### src/rtl/instr_fetch_unit_if.sv
// Bundles the fetch unit's instruction-memory read port and its decode-side instruction register.
// Master is the fetch unit. The slave side is instruction memory plus the decode stage.
interface instr_fetch_unit_if #(
  parameter int ADDR_W = 32,
  parameter int DATA_W = 32
);
  // instruction-memory read channel
  logic              im_req;
  logic [ADDR_W-1:0] im_addr;
  logic              im_ack;
  logic [DATA_W-1:0] im_rdata;
  // instruction register towards decode
  logic [DATA_W-1:0] ir;
  logic [ADDR_W-1:0] ir_pc;
  logic              ir_valid;
  logic              ir_ready;

  modport master (
    output im_req, im_addr, ir, ir_pc, ir_valid,
    input  im_ack, im_rdata, ir_ready
  );

  modport slave (
    input  im_req, im_addr, ir, ir_pc, ir_valid,
    output im_ack, im_rdata, ir_ready
  );
endinterface

### src/rtl/instr_fetch_unit.sv
// Purpose: fetches the word at PC into ir, pulses pc_en once per kept instruction, and supports flush.
// Latency: first im_req comes 1 cycle after IDLE; ir_valid is set on the edge that sees im_ack.
// Backpressure: ir is held until decode asserts ir_ready. Optional FETCH_TIMEOUT_EN adds an im_ack timeout and a sticky error.
module instr_fetch_unit #(
  parameter int ADDR_W  = 32,
  parameter int DATA_W  = 32,
  parameter int TIMEOUT = 15
) (
  input  logic                  clk,
  input  logic                  rst_n,
  input  logic [ADDR_W-1:0]     PC,
  output logic                  pc_en,
  input  logic                  flush,
  instr_fetch_unit_if.master    bus,
  output logic [31:0]           fetch_cnt,
  output logic                  fetch_err
);

  localparam logic [1:0] IDLE = 2'd0;
  localparam logic [1:0] REQ  = 2'd1;
  localparam logic [1:0] HOLD = 2'd2;
  localparam logic [1:0] ERR  = 2'd3;

  if (TIMEOUT < 1) begin : g_bad_timeout
    $error("instr_fetch_unit: TIMEOUT must be >= 1");
  end

  logic [1:0] state;
  // Set when a flush arrives during REQ. The pending read still has to complete, and its data is dropped.
  logic       drop;

`ifdef FETCH_TIMEOUT_EN
  localparam int TW = (TIMEOUT > 1) ? $clog2(TIMEOUT) : 1;
  logic [TW-1:0] timer;
  logic          err_q;
  assign fetch_err = err_q;
`else
  assign fetch_err = 1'b0;
`endif

  // Advance the PC only when the returned word is actually kept.
  always_comb begin
    pc_en = (state == REQ) & bus.im_ack & ~drop & ~flush;
  end

  // Fetch FSM: request, capture, hold for decode, and flush/timeout handling.
  always_ff @(posedge clk or negedge rst_n) begin
    if (!rst_n) begin
      state        <= IDLE;
      drop         <= 1'b0;
      bus.im_req   <= 1'b0;
      bus.im_addr  <= '0;
      bus.ir       <= '0;
      bus.ir_pc    <= '0;
      bus.ir_valid <= 1'b0;
      fetch_cnt    <= '0;
`ifdef FETCH_TIMEOUT_EN
      timer        <= '0;
      err_q        <= 1'b0;
`endif
    end else begin
      case (state)
        IDLE: begin
          if (!flush) begin
            bus.im_addr <= PC;
            bus.im_req  <= 1'b1;
            state       <= REQ;
`ifdef FETCH_TIMEOUT_EN
            timer       <= '0;
`endif
          end
        end
        REQ: begin
          if (bus.im_ack) begin
            bus.im_req <= 1'b0;
            drop       <= 1'b0;
            if (drop || flush) begin
              // The redirected PC is refetched from IDLE.
              state <= IDLE;
            end else begin
              bus.ir       <= bus.im_rdata;
              bus.ir_pc    <= bus.im_addr;
              bus.ir_valid <= 1'b1;
              state        <= HOLD;
            end
          end else begin
            if (flush) drop <= 1'b1;
`ifdef FETCH_TIMEOUT_EN
            if (timer == TW'(TIMEOUT - 1)) begin
              bus.im_req <= 1'b0;
              err_q      <= 1'b1;
              state      <= ERR;
            end else begin
              timer <= timer + 1'b1;
            end
`endif
          end
        end
        HOLD: begin
          if (flush) begin
            bus.ir_valid <= 1'b0;
            state        <= IDLE;
          end else if (bus.ir_ready) begin
            fetch_cnt    <= fetch_cnt + 32'd1;
            bus.ir_valid <= 1'b0;
            bus.im_addr  <= PC;
            bus.im_req   <= 1'b1;
            state        <= REQ;
`ifdef FETCH_TIMEOUT_EN
            timer        <= '0;
`endif
          end
        end
        ERR: begin
          // Only reset leaves ERR. flush has no effect here.
          state <= ERR;
        end
        default: state <= IDLE;
      endcase
    end
  end

endmodule

### src/flat_wrapper.sv
// flat-port wrapper written by rule: the top's interface ports become plain ports
module instr_fetch_unit_flat 
#(
  parameter int ADDR_W  = 32,
  parameter int DATA_W  = 32,
  parameter int TIMEOUT = 15
)
  (clk, rst_n, PC, pc_en, flush, fetch_cnt, fetch_err, bus_im_req, bus_im_addr, bus_ir, bus_ir_pc, bus_ir_valid, bus_im_ack, bus_im_rdata, bus_ir_ready);
  instr_fetch_unit_if #(.ADDR_W(ADDR_W), .DATA_W(DATA_W)) bus_i ();
  input  logic clk;
  input  logic rst_n;
  input  logic [ADDR_W-1:0] PC;
  output logic pc_en;
  input  logic flush;
  output logic [31:0] fetch_cnt;
  output logic fetch_err;
  output wire logic [$bits(bus_i.im_req)-1:0] bus_im_req;
  output wire logic [$bits(bus_i.im_addr)-1:0] bus_im_addr;
  output wire logic [$bits(bus_i.ir)-1:0] bus_ir;
  output wire logic [$bits(bus_i.ir_pc)-1:0] bus_ir_pc;
  output wire logic [$bits(bus_i.ir_valid)-1:0] bus_ir_valid;
  input wire logic [$bits(bus_i.im_ack)-1:0] bus_im_ack;
  input wire logic [$bits(bus_i.im_rdata)-1:0] bus_im_rdata;
  input wire logic [$bits(bus_i.ir_ready)-1:0] bus_ir_ready;
  assign bus_im_req = bus_i.im_req;
  assign bus_im_addr = bus_i.im_addr;
  assign bus_ir = bus_i.ir;
  assign bus_ir_pc = bus_i.ir_pc;
  assign bus_ir_valid = bus_i.ir_valid;
  assign bus_i.im_ack = bus_im_ack;
  assign bus_i.im_rdata = bus_im_rdata;
  assign bus_i.ir_ready = bus_ir_ready;
  instr_fetch_unit #(.ADDR_W(ADDR_W), .DATA_W(DATA_W), .TIMEOUT(TIMEOUT)) u_core (.clk(clk), .rst_n(rst_n), .PC(PC), .pc_en(pc_en), .flush(flush), .bus(bus_i), .fetch_cnt(fetch_cnt), .fetch_err(fetch_err));
endmodule
### config.mk
export PLATFORM = ihp-sg13g2
export DESIGN_NAME = instr_fetch_unit_flat
export DESIGN_NICKNAME = d
export VERILOG_FILES = /design/src/rtl/instr_fetch_unit_if.sv /design/src/rtl/instr_fetch_unit.sv /design/src/flat_wrapper.sv
export SDC_FILE = /design/constraint.sdc
export NUM_CORES = 1
export LEC_CHECK = 0
export BUFFER_PORTS_ARGS = -buffer_cell sg13g2_buf_2
export CAP_MARGIN = 20
export CORE_UTILIZATION = 45
export DETAILED_ROUTE_END_ITERATION = 7
export PLACE_DENSITY = 0.77
export SYNTH_ARGS = -nofsm -noshare
export SYNTH_HDL_FRONTEND = slang
export SYNTH_SLANG_ARGS = --single-unit
export TNS_END_PERCENT = 1
### constraint.sdc
create_clock -name clk -period 1.2 [get_ports clk]
set_input_delay 0.12 -clock clk [delete_from_list [all_inputs] [get_ports clk]]
set_output_delay 0.12 -clock clk [all_outputs]
set_load 0.02 [all_outputs]
==> results of run 1 <==
-- through the flow --
stage / hold WS [ns] / util [%] / instances / power [W]
after global routing: 0.0299 / 70.4 / 725 / 0.0197
after global placement: 0.273 / 57.3 / 602 / 0.0131
after floorplan: 0.192 / - / 349 / 0.0112
after CTS: 0.0146 / 70.1 / 724 / 0.0190
after detailed placement: 0.281 / 57.3 / 602 / 0.0132
final: 0.0392 / 70.4 / 725 / 0.0190
-- repair_timing --
action,4_1_cts,5_1_grt
setup buffers,3,1
setup endpoints to repair,51,67
hold buffers,65,0
endpoints found under the hold margin,66,0
resized for setup,10,9
pin swaps,5,12
-- power by group through the flow --
stage | logic (W) | registers (W) | clock network, W
after floorplan | 0.00131 | 0.00988 | 0
after global placement | 0.00408 | 0.00901 | 0
after detailed placement | 0.00414 | 0.00908 | 0
after CTS | 0.00436 | 0.00906 | 0.00558
after global routing | 0.00462 | 0.00922 | 0.00584
final | 0.00438 | 0.00908 | 0.00556
-- cell usage in the layout (no fill, tap or decap) --
cell	synthesis	routed
nor2_1	5	4
and2_1	3	3
and3_1	2	2
buf_1	7	35
xor2_1	7	7
a21oi_1	2	2
a22oi_1	2	2
nand2b_1	1	1
dfrbpq_1	133	132
or2_1	1	1
nor2_2	0	1
inv_1	7	12
mux2_1	96	96
nand4_1	10	10
tielo	1	1
nor3_1	2	1
nor2b_2	2	3
buf_8	0	47
xnor2_1	25	25
and4_1	3	3
buf_16	0	16
nor4_2	1	2
buf_4	0	5
nand2_2	0	1
dlygate4sd3_1	0	65
nor3_2	3	4
nand3_1	7	7
o21ai_1	4	4
nand2_1	17	16
buf_2	6	216
dfrbpq_2	0	1
-- layer usage --
layer	vias up	wire (um)
Metal5	-	0
Metal4	0	210
Metal3	57	9140
Metal2	1974	13300
Metal1	2082	-
-- area by class of cell --
| class | count | area, um^2 |
|---|---|---|
| Tie cell | 1 | 7.26 |
| Fill cell | 834 | 6160 |
| Inverter | 7 | 38.1 |
| Clock inverter | 5 | 27.2 |
| Clock buffer | 49 | 1500 |
| Multi-Input combinational cell | 195 | 2890 |
| Timing Repair Buffer | 335 | 3680 |
| Sequential cell | 133 | 6520 |
-- final timing paths --
check | startpoint | to | slack (ns)
setup / recovery | u_core.fetch_cnt[13]$_DFFE_PN0P_ | u_core.fetch_cnt[23]$_DFFE_PN0P_ | -0.006
hold / removal | flush | u_core.fetch_cnt[1]$_DFFE_PN0P_ | 0.04
setup reg to reg | u_core.fetch_cnt[13]$_DFFE_PN0P_ | u_core.fetch_cnt[23]$_DFFE_PN0P_ | -0.006
hold reg to reg | u_core.fetch_cnt[31]$_DFFE_PN0P_ | u_core.fetch_cnt[31]$_DFFE_PN0P_ | 0.29
max in group asynchronous | rst_n | u_core.fetch_cnt[18]$_DFFE_PN0P_ | 0.74
min in group asynchronous | rst_n | u_core.fetch_cnt[0]$_DFFE_PN0P_ | 0.07
-- critical path: stages, from the launching register on --
cell	delay, ns
dfrbpq_1	0.18
and4_1	0.18
nand4_1	0.19
nor4_2	0.24
nand3_1	0.16
xnor2_1	0.13
-- kinds of logic after synthesis --
kind of cell | count (synthesis) | share of synthesized area (%)
and+or+nand+nor | 59 | 6.09
xor gates and xnor gates | 32 | 4.87
other | 1 | 0.0762
muxes | 96 | 18.3
buffers and inverters | 20 | 1.50
DFF | 133 | 68.4
AOI/OAI and AO/OA | 8 | 0.799
-- state kept, by name, summed over array words and instances, names as in the netlist --
| signal | count |
|---|---|
| u_core.bus.im_addr | 32 |
| u_core.bus.ir | 32 |
| u_core.bus.ir_pc | 32 |
| u_core.fetch_cnt | 32 |
| u_core.state | 2 |
| u_core.bus.im_req | 1 |
| u_core.bus.ir_valid | 1 |
| u_core.drop | 1 |
==> results.ini, run 1 <==
[grt]
grt-ovfl-total = 0
antenna_found_initial = 0
metal4_usage_pct = 0
grt_pass1_vias = 4518
use_metal3_pct = 13.3
grt_pass1_wl_um = 34400
grt_use_total_pct = 9.26
top_usage_layer = Metal2
grtUsagemetal2_pct = 25.1
grt_max_degree = 17

[timing]
max_slew_margin_pct = 90.7
setup_violations = 2
drv_fanout = 1
slew_violations = 0
fin_crit_ns = 1.21
final.setup.worst_slack_ns = -0.00587
fin_skew_ns = 0.00915
fin_setup_tns_ns = -0.0108
worst_slew_pin_slew_ns = 0.232
max_freq_mhz = 829
hold_viol = 0
grt_setup_unrepaired = true
period_share_pct = 100

[setup_path]
crit_arrival_ns = 1.44
cp_max_fo = 3
rr_worst_depth = 5
critPathKind = flip-flop to flip-flop
worstSetupEndpointType = flip-flop
crit_required_ns = 1.43
cp-start-kind = flip-flop

[yosys]
yosys.area.top_type = dfrbpq_1
yosysWarnings = 1
synth.most_common_cell = dfrbpq_1
postSynthCellCount = 349
ys_seq_elements = 133
synth_top_area_share_pct = 68.4
yosysUniqueCellTypes = 26
synth-main-ff-cell = dfrbpq_1
ys_seq_area_share_pct = 68.4
synthTopCellsByArea = dfrbpq_1 68%, mux2_1 18%, xnor2_1 3.8%, nand2_1 1.3%, nand4_1 1.1%
synth_commonest_cells = 133 x dfrbpq_1, 96 x mux2_1, 25 x xnor2_1
synth.net_count = 418
syn-cell-area_um2 = 9530
synth.avg_cell_area_um2 = 27.3

[placed_design]
portBuffers = 199
placed_cell_area_um2 = 11900
place_hpwl_um = 15700
dp_slack_ns = -0.0689
gp_congestion = 0.558

[pwr]
ir_worst_vdd_v = 0.0104
clkPwrFrac_pct = 29.2
swShare_pct = 23.7
combPwrFrac_pct = 23.0
p_switching_w = 0.00451
p_seq_share_pct = 47.7
p_int_w = 0.0145
pwr_density_cell_nw_per_um2 = 1300
p_leak_nw = 545

[drt]
ant_nets = 0
dr.pass1.iters = 4
vias = 4113
viasPerCell = 5.67
drc = 0
wl_um = 22600
first_iter_violations = 216
routedWlPerCell_um = 31.2

[floorplanning]
dieArea_um2 = 32600
num_rows = 38
start_util_pct = 45.8
core-area_um2 = 20800
tap_cells = 0
io_pins = 201
fp.dieW_um = 181
die_h_um = 181

[clock_network]
clock_sinks = 133
numCtsBuffers = 49
clock_path_buffers = 3
cts-root-buf = buf_8
clock_latency_ns = 0.36
cts_tree = built
clk_pin_slew_ns = 0.03
h-tree-depth = 5

[hold_path]
min_path_cells = 4
min_path_type = primary input to flip-flop

[final_layout]
antenna_cells = 0
drive_gt1_share_pct = 40.8
syn2layout_area_growth_pct = 53.9
fin_nets = 791
final_area_um2 = 14700

[outcome]
violations = max-fanout violations, negative setup slack
status = complete, but fails checks

[flow_run]
cap_violations = 0

No activity file was read; power rests on OpenSTA's default activity.
==> inputs of run 2 (changes only) <==
- TNS_END_PERCENT: 1 -> 50
==> run 2 against run 1 <==
The flow still finishes with violations (max-fanout violations, negative setup slack). Register-to-register slack barely moved. Routed wire length up 0.96%. Clock skew about the same. Clock-buffer cell count stayed put. Critical path depth increased by 2. Sequential power about the same. Non-clock buffer count increased by 9. Combinational power rose by 0.9%. Final cell count increased by 1.2%. First-iteration DRC count rose by 5.1%. Die area is the same. Flip-flop and latch count stayed put.
==> results.ini, run 2 (synthesis gave the netlist of run 1 again) <==
[placed_design]
gp_congestion = 0.558
place_hpwl_um = 15700
placed_cell_area_um2 = 11900
portBuffers = 199

[clock_network]
cts-root-buf = buf_8
clock_sinks = 133
clk_pin_slew_ns = 0.03
numCtsBuffers = 49
cts_tree = built
clock_latency_ns = 0.36
clock_path_buffers = 3
h-tree-depth = 5

[floorplanning]
core-area_um2 = 20800
num_rows = 38
die_h_um = 181
start_util_pct = 45.8
io_pins = 201
dieArea_um2 = 32600
tap_cells = 0
fp.dieW_um = 181

[grt]
grt_max_degree = 17
grt-ovfl-total = 0
grt_pass1_vias = 4524
grt_pass1_wl_um = 34400
grt_use_total_pct = 9.27
antenna_found_initial = 0

[setup_path]
crit_arrival_ns = 1.44
cp_max_fo = 4
critical_path.slowest_cell = dfrbpq_1
path_cells = and4_1 > nand4_1 > buf_1 > nor3_2 > buf_2 > nand2_2 > xnor2_1
cp_num_buf_inv = 2
path_delay_family = simple AND/OR/NAND/NOR gates
critPathMaxStageDelay_ns = 0.18
rrSetupSlack_ns = -0.009
cp-start-kind = flip-flop
worstSetupEndpointType = flip-flop
crit_required_ns = 1.43
critPathKind = flip-flop to flip-flop

[final_layout]
nFillCells = 827
fin_nets = 800
layout_commonest_cell = buf_2
final_util_pct = 70.9
antenna_cells = 0
layout_common_cells = 217 x buf_2, 132 x dfrbpq_1, 96 x mux2_1
drive_gt1_share_pct = 40.5
syn2layout_area_growth_pct = 54.9
final_area_um2 = 14800

[timing]
max_freq_mhz = 827
setup_violations = 2
grt_setup_unrepaired = true
fin_crit_ns = 1.21
hold_viol = 0
period_share_pct = 101
max_slew_margin_pct = 90.2
worst_slew_pin_slew_ns = 0.245
drv_fanout = 1
fin_skew_ns = 0.00933
final.setup.worst_slack_ns = -0.00898
slew_violations = 0
fin_setup_tns_ns = -0.0151
hold_ws_ns = 0.0398

[pwr]
pwr_density_cell_nw_per_um2 = 1290
p_total_w = 0.0191
ir_worst_vdd_v = 0.0104
p_switching_w = 0.00451
swShare_pct = 23.7
p_seq_share_pct = 47.6
p_int_w = 0.0145
clkPwrFrac_pct = 29.2
p_leak_nw = 541
combPwrFrac_pct = 23.2

[drt]
dr.pass1.iters = 4
routedWlPerCell_um = 31.1
drc = 0
ant_nets = 0
vias = 4155
viasPerCell = 5.66
first_iter_violations = 227
wl_um = 22800

[outcome]
violations = max-fanout violations, negative setup slack
status = complete, but fails checks

[flow_run]
cap_violations = 0

[hold_path]
min_path_type = primary input to flip-flop

run 2: tightest hold or removal path: stages:
cell and delay (ns):
buf_2 0.07, nor2b_2 0.05, nand2_1 0.05, xnor2_1 0.06
run 2: per-stage QoR:
stage	setup WS, ns	instances
2_1_floorplan	-0.00901	349
3_3_place_gp	0.0222	602
3_5_place_dp	-0.0689	602
4_1_cts	0.00408	725
5_1_grt	-0.0926	734
6_report	-0.00898	734
run 2: path summary, 6_finish.rpt:
check	start	to	depth (start not counted)
min reg2reg	u_core.bus.im_req$_DFFE_PN0P_	u_core.bus.im_req$_DFFE_PN0P_	2
max in group asynchronous	rst_n	u_core.fetch_cnt[18]$_DFFE_PN0P_	4
max	u_core.fetch_cnt[13]$_DFFE_PN0P_	u_core.fetch_cnt[17]$_DFFE_PN0P_	7
min in group asynchronous	rst_n	u_core.fetch_cnt[0]$_DFFE_PN0P_	1
min	flush	u_core.fetch_cnt[0]$_DFFE_PN0P_	4
max reg2reg	u_core.fetch_cnt[13]$_DFFE_PN0P_	u_core.fetch_cnt[17]$_DFFE_PN0P_	7
run 2: layer usage:
layer | up-vias | GRT usage [%] | wire length, um
Metal5 | - | 0 | 0
Metal4 | 0 | 0 | 324
Metal3 | 58 | 13.4 | 9170
Metal2 | 1997 | 25.1 | 13300
Metal1 | 2100 | - | -
run 2: what timing repair did:
| item | in CTS | in global routing |
|---|---|---|
| setup buffers | 4 | 9 |
| setup endpoints to repair | 51 | 66 |
| pin swaps | 3 | 13 |
| gates resized for setup | 10 | 12 |
| hold buffers | 65 | 0 |
| endpoints found under the hold margin | 66 | 0 |
run 2: power by group through the flow:
stage | Combinational [W] | Clock, W | Sequential (W)
after floorplan | 0.00131 | 0 | 0.00988
after global placement | 0.00408 | 0 | 0.00901
after detailed placement | 0.00414 | 0 | 0.00908
after CTS | 0.00436 | 0.00558 | 0.00906
after global routing | 0.00466 | 0.00584 | 0.00922
final | 0.00442 | 0.00556 | 0.00908
run 2: layout make-up:
type | instances | area, um^2 | area share, %
clock buffers | 49 | 1500 | 10.2
clock inverters | 5 | 27.2 | 0.184
inverters | 7 | 38.1 | 0.258
multi-input cells | 195 | 2880 | 19.5
flip-flops and latches | 133 | 6520 | 44.1
tie cells | 1 | 7.26 | 0.0492
repair buffers | 344 | 3790 | 25.7
==> inputs of run 3 (changes only) <==
- ABC_AREA: default -> 1
==> run 3 against run 2 <==
The run still ends with max-fanout violations, negative setup slack unresolved. Highest routed layer unchanged. Cell area is 3.4% higher. Power is 2.6% higher. Final cell count is 7.5% higher. Area after synthesis hardly changed. Clock power is 2% higher. Clock-buffer cell count is 1 higher. Worst setup slack worse by 0.36 ns. Sequential power is 0.6% higher.
==> results.ini, run 3 <==
[clock_network]
clock_sinks = 133
numCtsBuffers = 49
clock_path_buffers = 3
clk_pin_slew_ns = 0.02
h-tree-depth = 5
clock_latency_ns = 0.37
cts_tree = built
cts-root-buf = buf_8

[drt]
wl_metal3_um = 11100
wl_metal4_um = 646
dr.pass1.iters = 4
metal2_length_um = 14600
wl_um = 26300
first_iter_violations = 299
drc = 0
vias = 4423
routedWlPerCell_um = 33.3
viasPerCell = 5.61
ant_nets = 0

[setup_path]
crit_required_ns = 1.44
critPathKind = flip-flop to flip-flop
worstSetupEndpointType = flip-flop
cp_max_fo = 3
cp-start-kind = flip-flop
crit_arrival_ns = 1.81

[pwr]
ir_worst_vdd_v = 0.0177
p_leak_nw = 525
pwr_density_cell_nw_per_um2 = 1280

[yosys]
synth.net_count = 437
yosysWarnings = 1
yosys.area.top_type = dfrbpq_1
synth_commonest_cells = 133 x dfrbpq_1, 94 x mux2_1, 23 x inv_1
synth_top_area_share_pct = 68.4
syn-cell-area_um2 = 9520
ys_seq_area_share_pct = 68.4
ys_seq_elements = 133
synthTopCellsByArea = dfrbpq_1 68%, mux2_1 18%, xnor2_1 2.0%, xor2_1 1.5%, inv_1 1.3%
yosysUniqueCellTypes = 23
synth.avg_cell_area_um2 = 25.9
synth.most_common_cell = dfrbpq_1
synth-main-ff-cell = dfrbpq_1
postSynthCellCount = 368

[timing]
period_share_pct = 131
worst_slew_pin_slew_ns = 0.276
slew_violations = 0
hold_viol = 0
final.setup.worst_slack_ns = -0.371
setup_violations = 30
grt_setup_unrepaired = true
fin_crit_ns = 1.57
max_freq_mhz = 637
fin_skew_ns = 0.0157
max_slew_margin_pct = 89.0
drv_fanout = 1

[grt]
grt_pass1_vias = 4829
antenna_found_initial = 0
grt-ovfl-total = 0
grt_pass1_wl_um = 38900
grt_use_total_pct = 10.6
grt_max_degree = 17

[final_layout]
syn2layout_area_growth_pct = 60.4
multi_input_area_um2 = 2820
fin_nets = 854
layout_common_cells = 216 x buf_2, 125 x dfrbpq_1, 94 x mux2_1
antenna_cells = 0
drive_gt1_share_pct = 40.2
final_area_um2 = 15300
stdcell_count = 789
nFillCells = 763
layout_commonest_cell = buf_2
regArea_um2 = 6530

[outcome]
violations = max-fanout violations, negative setup slack
status = complete, but fails checks

[placed_design]
place_hpwl_um = 16300
portBuffers = 199
dp.cells = 650
gp_congestion = 0.588
placed_cell_area_um2 = 12100

[floorplanning]
num_rows = 38
io_pins = 201
dieArea_um2 = 32600
die_h_um = 180
core-area_um2 = 20800
tap_cells = 0
start_util_pct = 45.7
fp.dieW_um = 180

[hold_path]
min_path_type = primary input to flip-flop

[flow_run]
cap_violations = 0

run 3: worst max-delay path, stage by stage, from the launching register on:
cell and delay, ns:
dfrbpq_2 0.19, inv_4 0.03, nand2_2 0.06, nor2_2 0.08, nand3_1 0.12, nor3_2 0.14
nand4_1 0.12, buf_2 0.12, nor3_2 0.09, nand4_1 0.16, nor3_2 0.11, nand3_1 0.12
xnor2_1 0.11
run 3: through the flow:
stage / worst slack [ns] / TNS (ns) / hold slack, ns / total power (W) / utilization [%]
after detailed placement: -0.380 / -3.40 / 0.274 / 0.0132 / 57.9
after global routing: -0.507 / -8.16 / 0.0710 / 0.0202 / 73.3
final: -0.371 / -4.18 / 0.0685 / 0.0196 / 73.3
after global placement: -0.328 / -2.74 / 0.275 / 0.0131 / 57.9
after floorplan: -0.576 / -4.32 / 0.192 / 0.0112 / -
after CTS: -0.294 / -3.17 / 0.0513 / 0.0192 / 71.8
run 3: final timing paths:
kind                                                  startpoint                                to  slack (ns)  cells past startpoint
worst max-delay path                 u_core.state[0]$_DFFE_PN0P_  u_core.fetch_cnt[29]$_DFFE_PN0P_       -0.37                     12
worst min-delay path                                       flush       u_core.state[1]$_DFFE_PN0P_        0.07                      4
worst max register to register       u_core.state[0]$_DFFE_PN0P_  u_core.fetch_cnt[29]$_DFFE_PN0P_       -0.37                     12
worst min register to register  u_core.fetch_cnt[31]$_DFFE_PN0P_  u_core.fetch_cnt[31]$_DFFE_PN0P_        0.28                      1
max in group asynchronous                                  rst_n     u_core.bus.ir[29]$_DFFE_PN0P_        0.69                      3
min in group asynchronous                                  rst_n  u_core.fetch_cnt[18]$_DFFE_PN0P_        0.09                      2
run 3: cell families (layout without fill, tap and decap cells):
group	after synthesis	in the layout	synth area share, %
flops	133	133	68.4
mux	94	94	17.9
simple gates	58	58	5.43
buf+inv	38	459	2.53
xor+xnor	23	23	3.51
compound gates	21	21	2.09
other cells	1	1	0.0762
run 3: area by class of cell:
type | count | area share, %
flip-flops and latches | 133 | 42.8
repair buffers | 379 | 27.7
multi-input cells | 196 | 18.5
clock buffers | 50 | 9.90
inverters | 25 | 1.01
clock inverters | 5 | 0.178
tie cells | 1 | 0.0475
run 3: routing by layer:
| metal | track usage [%] | up-vias | part of all wire [%] |
|---|---|---|---|
| Metal5 | 0 | - | 0 |
| Metal4 | 0.631 | 0 | 2.5 |
| Metal3 | 15.9 | 73 | 42 |
| Metal2 | 27.3 | 2142 | 55 |
| Metal1 | - | 2208 | - |
run 3: timing repair:
item                       4_1_cts  5_1_grt
hold endpoints to repair        66        0
hold buffers                    66        0
pin swaps                        5        9
gates resized for setup         33       34
setup buffers                   17       10
setup endpoints to repair       14       82
run 3: power breakdown:
part	switching, W	total (W)	internal [W]
sequential	0.000767	0.00913	0.00836
combinational	0.00240	0.00475	0.00236
clock	0.00171	0.00567	0.00397
total	0.00487	0.0196	0.0147
